==> src/rtl/i2s_rx_deserializer.sv <==
// I2S receiver: oversampled bit capture, frame alignment, stereo word output.
// Define I2S_RX_ERR_CNT_EN to build the saturating frame error counter.
module i2s_rx_deserializer #(
  parameter int SAMPLE_WIDTH = 16,
  parameter int SYNC_STAGES  = 2
) (
  input  logic                    input_clk,
  input  logic                    reset,
  input  logic                    serial_clk_in,
  input  logic                    word_select_in,
  input  logic                    sound_bit_in,
  output logic [SAMPLE_WIDTH-1:0] left_sample,
  output logic [SAMPLE_WIDTH-1:0] right_sample,
  output logic                    sample_valid,
  output logic                    frame_err,
  output logic                    locked,
  output logic [7:0]              err_count
);

  localparam int CW = $clog2(SAMPLE_WIDTH + 2);
  localparam logic [CW-1:0] CNT_WORD = CW'(SAMPLE_WIDTH);
  localparam logic [CW-1:0] CNT_MAX  = CW'(SAMPLE_WIDTH + 1);

  typedef enum logic [1:0] {
    SYNC,
    LEFT,
    RIGHT
  } state_t;

  logic [SYNC_STAGES-1:0]  sclk_sync_q;
  logic [SYNC_STAGES-1:0]  ws_sync_q;
  logic [SYNC_STAGES-1:0]  sd_sync_q;
  logic                    sclk_dly_q;

  state_t                  state_q, state_d;
  logic [SAMPLE_WIDTH-2:0] shift_q, shift_d;
  logic [CW-1:0]           bit_cnt_q, bit_cnt_d;
  logic                    ws_last_q, ws_last_d;
  logic [SAMPLE_WIDTH-1:0] left_hold_q, left_hold_d;
  logic [SAMPLE_WIDTH-1:0] left_q, left_d;
  logic [SAMPLE_WIDTH-1:0] right_q, right_d;
  logic                    valid_q, valid_d;
  logic                    err_q, err_d;

  logic                    sclk_s, ws_s, sd_s;
  logic                    sclk_rise, boundary;
  logic                    word_ok, overrun;
  logic [CW-1:0]           cnt_inc;
  logic [SAMPLE_WIDTH-1:0] word;

  assign sclk_s    = sclk_sync_q[SYNC_STAGES-1];
  assign ws_s      = ws_sync_q[SYNC_STAGES-1];
  assign sd_s      = sd_sync_q[SYNC_STAGES-1];
  assign sclk_rise = sclk_s & ~sclk_dly_q;
  assign boundary  = sclk_rise & (ws_s ^ ws_last_q);
  assign cnt_inc   = (bit_cnt_q == CNT_MAX) ? CNT_MAX
                                            : bit_cnt_q + 1'b1;
  assign word      = {shift_q, sd_s};
  assign word_ok   = (cnt_inc == CNT_WORD);
  assign overrun   = ~boundary & (cnt_inc == CNT_MAX);

  always_comb begin
    state_d     = state_q;
    shift_d     = shift_q;
    bit_cnt_d   = bit_cnt_q;
    ws_last_d   = ws_last_q;
    left_hold_d = left_hold_q;
    left_d      = left_q;
    right_d     = right_q;
    valid_d     = 1'b0;
    err_d       = 1'b0;
    if (sclk_rise) begin
      shift_d   = word[SAMPLE_WIDTH-2:0];
      ws_last_d = ws_s;
      bit_cnt_d = boundary ? '0 : cnt_inc;
      case (state_q)
        SYNC: begin
          if (boundary && ws_last_q) state_d = LEFT;
        end
        LEFT: begin
          if (boundary && word_ok) begin
            left_hold_d = word;
            state_d     = RIGHT;
          end else if (boundary || overrun) begin
            err_d   = 1'b1;
            state_d = SYNC;
          end
        end
        RIGHT: begin
          if (boundary && word_ok) begin
            left_d  = left_hold_q;
            right_d = word;
            valid_d = 1'b1;
            state_d = LEFT;
          end else if (boundary || overrun) begin
            err_d   = 1'b1;
            state_d = SYNC;
          end
        end
        default: state_d = SYNC;
      endcase
    end
  end

  always_ff @(posedge input_clk) begin
    if (!reset) begin
      sclk_sync_q <= '0;
      ws_sync_q   <= '0;
      sd_sync_q   <= '0;
      sclk_dly_q  <= 1'b0;
      state_q     <= SYNC;
      shift_q     <= '0;
      bit_cnt_q   <= '0;
      ws_last_q   <= 1'b0;
      left_hold_q <= '0;
      left_q      <= '0;
      right_q     <= '0;
      valid_q     <= 1'b0;
      err_q       <= 1'b0;
    end else begin
      sclk_sync_q <= {sclk_sync_q[SYNC_STAGES-2:0], serial_clk_in};
      ws_sync_q   <= {ws_sync_q[SYNC_STAGES-2:0], word_select_in};
      sd_sync_q   <= {sd_sync_q[SYNC_STAGES-2:0], sound_bit_in};
      sclk_dly_q  <= sclk_s;
      state_q     <= state_d;
      shift_q     <= shift_d;
      bit_cnt_q   <= bit_cnt_d;
      ws_last_q   <= ws_last_d;
      left_hold_q <= left_hold_d;
      left_q      <= left_d;
      right_q     <= right_d;
      valid_q     <= valid_d;
      err_q       <= err_d;
    end
  end

`ifdef I2S_RX_ERR_CNT_EN
  logic [7:0] err_cnt_q, err_cnt_d;

  always_comb begin
    err_cnt_d = err_cnt_q;
    if (err_d && (err_cnt_q != 8'hFF)) err_cnt_d = err_cnt_q + 8'd1;
  end

  always_ff @(posedge input_clk) begin
    if (!reset) err_cnt_q <= '0;
    else        err_cnt_q <= err_cnt_d;
  end

  assign err_count = err_cnt_q;
`else
  assign err_count = 8'd0;
`endif

  assign left_sample  = left_q;
  assign right_sample = right_q;
  assign sample_valid = valid_q;
  assign frame_err    = err_q;
  assign locked       = (state_q != SYNC);

endmodule

==> config.mk <==
export PLATFORM = ihp-sg13g2
export DESIGN_NAME = i2s_rx_deserializer
export DESIGN_NICKNAME = d
export VERILOG_FILES = /design/src/rtl/i2s_rx_deserializer.sv
export SDC_FILE = /design/constraint.sdc
export NUM_CORES = 1
export LEC_CHECK = 0
export ABC_AREA = 1
export BUFFER_PORTS_ARGS = -buffer_cell sg13g2_buf_2
export CAP_MARGIN = 20
export CORE_AREA = 20 20 168 171
export DETAILED_ROUTE_END_ITERATION = 16
export DIE_AREA = 0 0 188 191
export GPL_ROUTABILITY_DRIVEN = 0
export GPL_TIMING_DRIVEN = 0
export SLEW_MARGIN = 0
export SYNTH_ARGS = -nofsm -noshare
export SYNTH_HDL_FRONTEND = slang
export SYNTH_SLANG_ARGS = --single-unit
==> constraint.sdc <==
create_clock -name input_clk -period 3.65 [get_ports input_clk]
set_clock_uncertainty 0.1 [all_clocks]
set_input_delay 0.1825 -clock input_clk [delete_from_list [all_inputs] [get_ports input_clk]]
set_output_delay 0.1825 -clock input_clk [all_outputs]
set_load 0.01 [all_outputs]
Word-level counts from Yosys, hierarchy flattened --
Index checks and enable logic that the tools add are counted. Widths: inputs -> output; s select.
Storage, ports and cells: flip-flop bits (word level) 80, output and inout bits 43
Operators by class: add/subtract/negate cells 1, equal/unequal tests 6, mux-type cells 9, bitwise gates (word level) 9, reductions and logical operators 11
Operators with widths (number):
- $eq 5x5->1 const B | 3
- $mux 5 | 2
- $reduce_and 3->1 | 3
- $mux 2 | 4
- $pmux 2 s3 | 1
- $add 5x1->5 const B | 1
- $not 1->1 | 5
- $reduce_or 4->1 | 1
- $and 1x1->1 | 3
- $eq 2x1->1 const B | 1
- $eq 2x2->1 const B | 1
- $logic_and 1x1->1 | 2
- $logic_not 2->1 | 1
- $mux 1 | 2
- $ne 2x2->1 const B | 1
- $reduce_and 2->1 | 1
- $reduce_bool 2->1 | 1
- $reduce_or 2->1 | 1
- $logic_or 1x1->1 | 1
- $xor 1x1->1 | 1

Logic depth before layout (Yosys ltp) --
Gate-level depths: netlist of run 1.
word-level depth 9, mapped depth 10

==> key figures, run 1 <==
Routing
  – Pre-antenna DRT Iters: 4
  – Post-route ant nets: 0
  – Mean number of vias per cell: slightly above 5
  – Avg WL per Cell: around 23 um
  – Vias post-DR: ~2700
  – Routed wire length: around 12000 um
  – DRC: 0
  – Initial DRC count: approximately 170

Die
  – Die ar.: 35900 um^2
  – Die Wd: 188 um
  – Die H: 191 um
  – TAP cells: 0
  – CORE AREA: 21800 um^2
  – IO Pins: 48
  – Starting Density: 29.5%
  – Num rows: 39

Worst hold path
  – Hold Path Class: primary input to register

STA
  – Max Transition Viols Final: 0
  – Worst-margin pin slew: 0.275 ns
  – Count of final hold-check violations: 0
  – Fin Setup TNS: 0 ns
  – Max-fanout violation count: 1
  – Final setup fails: 0
  – Max transition margin: approximately nine tenths
  – RSZ-0062 raised after global routing: false
  – Min Tclk post-route: 2.00 ns
  – Max Clock Freq: 0.500 GHz
  – Period utilization: 54.8%

Yosys
  – Top-area cell type share of the netlist area: 61.0%
  – Mapped Area: approximately 6400 um^2
  – Post-Synthesis Cells: 369
  – Seq/Total Area, Yosys: 61.0%
  – Top-count cell post-synth: dfrbpq_1
  – Most frequent cells after synthesis: dfrbpq_1, o21ai_1, inv_1
  – Yosys warnings: 1
  – Distinct cells, synth: 28
  – Cell taking the most area after synthesis: dfrbpq_1
  – Synth Flop Type: dfrbpq_1
  – Syn_area_per_cell: 17.4 um^2
  – Synthesized flop and latch total: 80
  – Synth area leaders: dfrbpq_1, o21ai_1, a21oi_1, inv_1, a21oi_2

Place
  – Number of port buffers: 38
  – Detailed Place HPWL: 9670 um

Global route
  – Antenna violations before repair: 0
  – Global-route usage over all layers: about 5%
  – First-pass GRT wire length: 19200 um
  – Vias in the first global route: 2861
  – Pin count of the biggest net entering global routing: 17
  – GRT Residual Overflow: 0

CTS
  – Root Driver: buf_8
  – Clock Tree Buf Depth: 2
  – Worst-skew pair later-pin latency: ~0.30 ns
  – TritonCTS clock tree: built
  – H-tree depth: 4
  – Post-CTS Resized: 0
  – Post-CTS Repair Setup Buffers: 0
  – Clk sinks: 80
  – Cts bufs inserted: 17
  – CTS clock-pin slew for the worst setup and hold paths: 0.03 ns
  – # hold bufs at CTS: 3

Critical path
  – WS Path Type: register to register
  – CP peak stage delay: 0.27 ns
  – Family with the most delay on the worst path: buffers and inverters
  – Buf/Inv on CP: 7
  – Cell chain of the critical path: nand2b_1, buf_2, buf_1, nor2_2, nand3_1, inv_2, buf_8, buf_1, buf_16, buf_1, a21oi_2
  – Slowest cell on the critical path: nand3_1
  – Crit path launch type: register
  – Critical Path RT: 3.72 ns
  – Crit path max fanout: 8
  – WP data arrival: ~2.1 ns
  – Setup crit end kind: register
  – Cell mode on critical path: buf_1

Final layout
  – Diode count: 0
  – Synth-to-Final Area Change: 30.0%
  – Final Core Density: 38.3%
  – Share of post-route cells with drive strength above 1: 16.4%
  – Fin nets: 542

Job
  – Max-cap viol count: 0

Power and ir drop
  – Total power: 2.20 mW
  – Worst vdd ir: 1.70 mV
  – PwrDens: 263 nW/um^2
  – Leak: 884 nW

Status
  – Outcome: complete, but fails checks
  – Failing checks: max-fanout violations
## registers in the layout (all words and copies together), names as in the netlist, 2 cells and up
register / count
shift_q: 15
sclk_sync_q: 2
state_q: 2
sd_sync_q: 2
left_sample: 16
right_sample: 16
bit_cnt_q: 5
ws_sync_q: 2
left_hold_q: 16
## cell usage in the layout, fill, tap and decap left out, drive strengths merged
| master | count |
|---|---|
| a21oi | 73 |
| a22oi | 1 |
| and2 | 1 |
| buf | 109 |
| dfrbpq | 80 |
| dlygate4sd3 | 3 |
| inv | 65 |
| nand2 | 20 |
| nand2b | 2 |
| nand3 | 8 |
| nand3b | 1 |
| nand4 | 2 |
| nor2 | 8 |
| nor2b | 3 |
| nor3 | 1 |
| o21ai | 67 |
| or2 | 1 |
| tiehi | 80 |
| tielo | 8 |
| xnor2 | 2 |
## metrics by stage
stage	instances	worst slack (ns)	instance area, um^2	hold WS (ns)
floorplan	455	2.47	7050	0.141
global placement	493	2.30	7390	0.143
detailed placement	515	1.64	7550	0.147
CTS	535	1.64	8350	0.0602
global route	535	1.50	8350	0.0862
finish	535	1.65	8350	0.0730
## logic make-up (layout without fill, tap and decap cells)
family	count (synthesis)	count (layout)	share of synthesized area, %
AO/OA/AOI/OAI	141	141	21.1
buffers and inverters	97	177	11.0
flip-flops	80	80	61.0
AND/OR/NAND/NOR	47	47	6.13
other	2	88	0.226
XOR/XNOR	2	2	0.452
## power by group
part	switching (mW)	internal (mW)
clock network	0.278	0.655
logic	0.0403	0.0171
registers	0.00606	1.20
## path summary, 6_finish.rpt
path | start | to | slack, ns | depth (start not counted)
worst max-delay path | sclk_dly_q | left_hold_q[7] | 1.65 | 11
worst min-delay path | reset | left_hold_q[8] | 0.07 | 4
worst max register to register | sclk_dly_q | left_hold_q[7] | 1.65 | 11
worst min register to register | sclk_sync_q[0] | sclk_sync_q[1] | 0.16 | 2
## worst reg2reg max path, stage delays in order (launching register included)
cell      delay (ns)
dfrbpq_1        0.16
nand2b_1        0.08
buf_2           0.09
buf_1           0.16
nor2_2          0.12
nand3_1         0.27
inv_2           0.10
buf_8           0.09
buf_1           0.21
buf_16          0.14
buf_1           0.24
a21oi_2         0.11
## area by class of cell
cell class,instances,area [um^2]
buffer,32,350
clock buffer,17,749
fill,1381,13400
inverter,65,357
multi-input combinational,190,1780
sequential,80,3920
tie,88,639
timing repair buffer,63,553
## routing by layer
metal / global-route usage [%] / up-vias / wire, um
Metal5: 0 / - / 0
Metal4: 0 / 0 / 200
Metal3: 7.68 / 40 / 5260
Metal2: 12.5 / 1185 / 6690
Metal1: - / 1504 / -
(Power assumes the default switching activity.)
==> inputs of run 2 (changes only) <==
Clock period 3.65 ns to 1.7 ns, I/O delays scaled along.
==> run 2 against run 1 <==
The flow still finishes with violations (max-fanout violations). First-iteration DRC count fell by 4.8%. Via count is 0.55% higher. Final cell count rose by 1.3%. Register-to-register slack worse by 1.5 ns. Critical path depth up 2. Combinational power rose by 120%. Hold slack gained 0.083 ns. Setup slack got worse by 1.5 ns. Core utilization is 0.45 points higher. Clock-buffer cell count unchanged.
==> key figures, run 2 (synthesis gave the netlist of run 1 again) <==
STA
  – Max Clock Freq: 0.647 GHz (+29%)
  – Max-fanout violation count: 1 (unchanged)
  – Max Transition Viols Final: 0 (unchanged)
  – Max transition margin: 89.5% (+0.48 points)
  – Setup ws final: 0.153 ns (-1.50 ns)
  – Worst-margin pin slew: 0.263 ns (-0.0119 ns)
  – Count of final hold-check violations: 0 (unchanged)
  – RSZ-0062 raised after global routing: false
  – Final setup fails: 0 (unchanged)
  – Fin Hold WS: 0.157 ns (+0.0835 ns)
  – Fin Setup TNS: 0 ns (unchanged)
  – Period utilization: 91.0% (+36 points)
  – Min Tclk post-route: 1.55 ns (-0.454 ns)

Die
  – Die ar.: 35900 um^2 (unchanged)
  – TAP cells: 0 (unchanged)
  – Die H: 191 um (unchanged)
  – IO Pins: 48 (unchanged)
  – Die Wd: 188 um (unchanged)
  – Starting Density: 29.5% (unchanged)
  – Num rows: 39 (unchanged)
  – CORE AREA: 21800 um^2 (unchanged)

CTS
  – Clk sinks: 80 (unchanged)
  – CTS clock-pin slew for the worst setup and hold paths: 0.03 ns (about the same)
  – TritonCTS clock tree: built
  – Clock Tree Buf Depth: 2 (unchanged)
  – Worst-skew pair later-pin latency: 0.30 ns (about the same)
  – Root Driver: buf_8
  – H-tree depth: 4 (unchanged)
  – Cts bufs inserted: 17 (unchanged)

Final layout
  – FILL cells: 1377 (-0.29%)
  – Synth-to-Final Area Change: 31.5%
  – Non-Filler Instances: 542 (+1.3%)
  – Share of post-route cells with drive strength above 1: 17.9% (+1.4 points)
  – Most common library cell in the layout ignoring fill and taps: tiehi
  – Final Core Density: 38.8% (+0.45 points)
  – Final Cell Area: 8450 um^2 (+1.2%)
  – Most frequent cells in the layout: tiehi, dfrbpq_1, o21ai_1, inv_1, a21oi_1
  – Fin nets: 549 (+1.3%)
  – Diode count: 0 (unchanged)

Worst hold path
  – Hold Path Class: register to register

Power and ir drop
  – Total power: 4.73 mW (+110%)
  – Worst vdd ir: 4.21 mV (+150%)
  – Leak: 879 nW (-0.52%)
  – PwrDens: 560 nW/um^2 (+110%)

Routing
  – Mean number of vias per cell: 5.06 (-0.75%)
  – Initial DRC count: 160 (-4.8%)
  – Pre-antenna DRT Iters: 4 (unchanged)
  – Avg WL per Cell: 22.8 um (+0.23%)
  – Post-route ant nets: 0 (unchanged)
  – Vias post-DR: 2744 (+0.55%)
  – Routed wire length: 12300 um (+1.5%)
  – DRC: 0 (unchanged)

Place
  – Dpl cells: 515 (unchanged)
  – Area post-placement: 7550 um^2 (unchanged)
  – Detailed Place HPWL: 9670 um (unchanged)
  – Number of port buffers: 38 (unchanged)
  – Place WS: -0.306 ns (-1.95 ns)

Critical path
  – Setup crit end kind: register
  – Cell chain of the critical path: nand2_2, nor2b_2, nand3_1, inv_2, nand3_1, buf_1, buf_1, buf_1, buf_1, buf_1, buf_1, o21ai_1, a21oi_1
  – WP data arrival: 1.62 ns (-0.45 ns)
  – Cell mode on critical path: buf_1
  – Slowest cell on the critical path: dfrbpq_1
  – Critical Path RT: 1.77 ns (-1.95 ns)
  – CP peak stage delay: 0.22 ns (-0.05 ns)
  – Crit path launch type: register
  – Family with the most delay on the worst path: buffers and inverters
  – WS Path Type: register to register
  – Buf/Inv on CP: 7 (unchanged)
  – Crit path max fanout: 5 (-3)

Global route
  – Pin count of the biggest net entering global routing: 17 (unchanged)
  – Antenna violations before repair: 0 (unchanged)
  – First-pass GRT wire length: 19300 um (+0.45%)
  – Global-route usage over all layers: 4.91% (+0.019 points)
  – Vias in the first global route: 2870 (+0.31%)
  – GRT Residual Overflow: 0 (unchanged)

Status
  – Outcome: complete, but fails checks
  – Failing checks: max-fanout violations

Job
  – Max-cap viol count: 0 (unchanged)
==> run 2: timing repair <==
action / in CTS / in global routing
setup buffers: 1 / 5
setup endpoints to repair: 39 / 30
endpoints found under the hold margin: 9 / 0
hold buffers: 4 / 0
gates resized for setup: 4 / 8
pin swaps: 1 / 1
==> run 2: cell type report <==
type / instances / area, um^2 / area share, %
timing repair buffer: 70 / 642 / 7.60
buffer: 32 / 350 / 4.15
sequential: 80 / 3920 / 46.4
clock buffer: 17 / 749 / 8.87
inverter: 65 / 357 / 4.23
multi-input combinational: 190 / 1790 / 21.2
tie: 88 / 639 / 7.56
==> run 2: power breakdown <==
group / switching, mW / internal (mW)
registers: 0.0131 / 2.58
logic: 0.0877 / 0.0387
clock network: 0.597 / 1.41
==> run 2: tightest hold or removal path: stages (launching register included) <==
cell      delay (ns)
dfrbpq_1        0.17
nand2_1         0.03
inv_1           0.02
==> run 2: final timing paths <==
kind / start / cells after the start / slack (ns) / endpoint
max: bit_cnt_q[1] / 13 / 0.15 / left_hold_q[0]
min: sclk_sync_q[0] / 2 / 0.16 / sclk_sync_q[1]
max reg2reg: bit_cnt_q[1] / 13 / 0.15 / left_hold_q[0]
min reg2reg: sclk_sync_q[0] / 2 / 0.16 / sclk_sync_q[1]
==> run 2: per-layer routing <==
layer,global-route usage (%),up-vias,wire [um]
Metal5,0,-,0
Metal4,0,0,163
Metal3,7.69,42,5340
Metal2,12.5,1182,6830
Metal1,-,1520,-
==> inputs of run 3 (changes only) <==
Settings changed: CORE_AREA 20 20 168 171 to 18 18 166 169, DIE_AREA 0 0 188 191 to 0 0 184 187.
==> run 3 against run 2 <==
The run still ends with max-fanout violations unresolved. Setup slack got worse by 0.040 ns. Sequential share of layout area rose by 0.22 points. Sequential power barely moved. Combinational power barely moved. Global-route usage rose by 0.30 points. Register-to-register slack got worse by 0.04 ns. Hold slack got worse by 0.0054 ns. Clock power barely moved. Via count did not move. Fmax fell by 2.6%. Die area fell by 4.2%. Critical endpoint is now left_hold_q[14].
==> key figures, run 3 (synthesis gave the netlist of run 1 again) <==
Final layout
  – Final Cell Area: 8400 um^2 (-0.52%)
  – Synth-to-Final Area Change: 30.9%
  – Final Core Density: 38.7% (-0.074 points)
  – Share of post-route cells with drive strength above 1: 17.7% (-0.24 points)
  – Diode count: 0 (unchanged)
  – FILL cells: 1379 (+0.15%)
  – Most frequent cells in the layout: dfrbpq_1, tiehi, o21ai_1, inv_1, a21oi_1
  – Fin nets: 545 (-0.73%)

CTS
  – Cts bufs inserted: 17 (unchanged)
  – Clk sinks: 80 (unchanged)
  – Root Driver: buf_8
  – Clock Tree Buf Depth: 2 (unchanged)
  – TritonCTS clock tree: built
  – Worst-skew pair later-pin latency: 0.30 ns (about the same)
  – H-tree depth: 4 (unchanged)
  – CTS clock-pin slew for the worst setup and hold paths: 0.03 ns (about the same)

Die
  – Die H: 187 um (-2.1%)
  – Die Wd: 184 um (-2.1%)
  – TAP cells: 0 (unchanged)
  – CORE AREA: 21700 um^2 (-0.32%)
  – Num rows: 39 (unchanged)
  – Die ar.: 34400 um^2 (-4.2%)
  – IO Pins: 48 (unchanged)
  – Starting Density: 29.6% (+0.096 points)

STA
  – Min Tclk post-route: 1.59 ns (+0.0405 ns)
  – Final setup fails: 0 (unchanged)
  – Max Clock Freq: 0.630 GHz (-2.6%)
  – Period utilization: 93.4% (+2.4 points)
  – Max transition margin: 88.8% (-0.73 points)
  – Max-fanout violation count: 1 (unchanged)
  – Worst-margin pin slew: 0.282 ns (+0.0184 ns)
  – Max Transition Viols Final: 0 (unchanged)
  – Count of final hold-check violations: 0 (unchanged)
  – RSZ-0062 raised after global routing: false

Routing
  – Mean number of vias per cell: 5.10 (+0.74%)
  – Avg WL per Cell: 23.0 um (+1.0%)
  – DRC: 0 (unchanged)
  – Vias post-DR: 2744 (unchanged)
  – Post-route ant nets: 0 (unchanged)
  – Initial DRC count: 190 (+19%)
  – Pre-antenna DRT Iters: 4 (unchanged)
  – Routed wire length: 12400 um (+0.28%)

Global route
  – Antenna violations before repair: 0 (unchanged)
  – Metal3 Usage GRT: 8.10% (+0.41 points)
  – First-pass GRT wire length: 19400 um (+0.37%)
  – Vias in the first global route: 2946 (+2.6%)
  – Grt Metal2 use: 13.4% (+0.83 points)
  – Global-route usage over all layers: 5.20% (+0.30 points)
  – Pin count of the biggest net entering global routing: 17 (unchanged)
  – GRT Residual Overflow: 0 (unchanged)
  – GR Util Metal4: 0% (unchanged)
  – Grt peak-use layer: Metal2

Status
  – Outcome: complete, but fails checks
  – Failing checks: max-fanout violations

Critical path
  – Worst Setup SP: sclk_dly_q
  – Critical Path RT: 1.77 ns (about the same)
  – Setup crit end kind: register
  – WS Path Type: register to register
  – Crit path max fanout: 8 (+3)
  – Reg-to-reg startpoint: sclk_dly_q
  – Cell mode on critical path: buf_2
  – Crit path launch type: register
  – WP data arrival: 1.66 ns (+0.04 ns)
  – Slowest cell on the critical path: dfrbpq_1
  – Cell chain of the critical path: nand2b_1, buf_2, buf_2, nor2_2, nand3_1, inv_2, buf_8, buf_2, buf_16, buf_4, a21oi_2
  – Reg2reg path depth: 11 (-2)
  – CP peak stage delay: 0.17 ns (-0.05 ns)

Job
  – Max-cap viol count: 0 (unchanged)

Worst hold path
  – Hold path startpoint: sclk_sync_q[0]
  – Cells on Worst Hold Path: 2 (unchanged)
  – Hold Path Class: register to register

Place
  – Area post-placement: 7550 um^2 (unchanged)
  – Detailed Place HPWL: 9840 um (+1.7%)
  – Number of port buffers: 38 (unchanged)

Power and ir drop
  – Worst vdd ir: 4.36 mV (+3.6%)
  – Leak: 876 nW (-0.35%)
  – PwrDens: 562 nW/um^2 (+0.38%)
==> run 3: per-stage QoR <==
step                setup slack (ns)  instances  power [mW]  TNS, ns  hold WS, ns
floorplan                      0.521        455        2.70        0       0.0681
global placement               0.346        493        2.72        0        0.134
detailed placement            -0.326        515        2.73    -4.58        0.134
CTS                           0.0326        537        4.75        0        0.155
global route                  0.0104        538        4.85        0        0.167
finish                         0.113        538        4.72        0        0.151
==> run 3: where the power goes <==
group          internal (mW)  switching [mW]  total (mW)
clock                   1.41           0.592        2.00
combinational         0.0383          0.0878       0.126
sequential              2.58          0.0133        2.60
total                   4.03           0.693        4.72
==> run 3: final cells by class <==
type | count | area [um^2] | area share (%)
multi-input cells | 190 | 1780 | 21.2
flip-flops and latches | 80 | 3920 | 46.6
clock buffers | 17 | 749 | 8.92
tie cells | 88 | 639 | 7.60
plain buffers | 32 | 350 | 4.17
repair buffers | 66 | 608 | 7.23
inverters | 65 | 357 | 4.25
==> run 3: final timing paths <==
| kind | to | slack [ns] |
|---|---|---|
| hold reg to reg | sclk_sync_q[1] | 0.15 |
| setup / recovery | left_hold_q[14] | 0.11 |
| hold / removal | sclk_sync_q[1] | 0.15 |
| setup reg to reg | left_hold_q[14] | 0.11 |
==> run 3: routing by layer <==
metal / wire, um / share of wire, %
Metal5: 0 / 0
Metal4: 161 / 1.3
Metal3: 5250 / 42
Metal2: 6960 / 56
==> run 3: repair_timing <==
action / 4_1_cts / 5_1_grt
gates resized for setup: 4 / 5
pin swaps: 1 / 1
setup endpoints to repair: 42 / 31
setup buffers: 1 / 1
gates cloned: 0 / 0
hold endpoints to repair: 9 / 0
hold buffers: 4 / 0
==> run 3: worst max-delay path: cells and delay by family (launching register included) <==
family,cells,cell delay [ns]
DFF,1,0.17
buffers and inverters,7,0.78
AOI/OAI and AO/OA,1,0.07
and+or+nand+nor,3,0.34
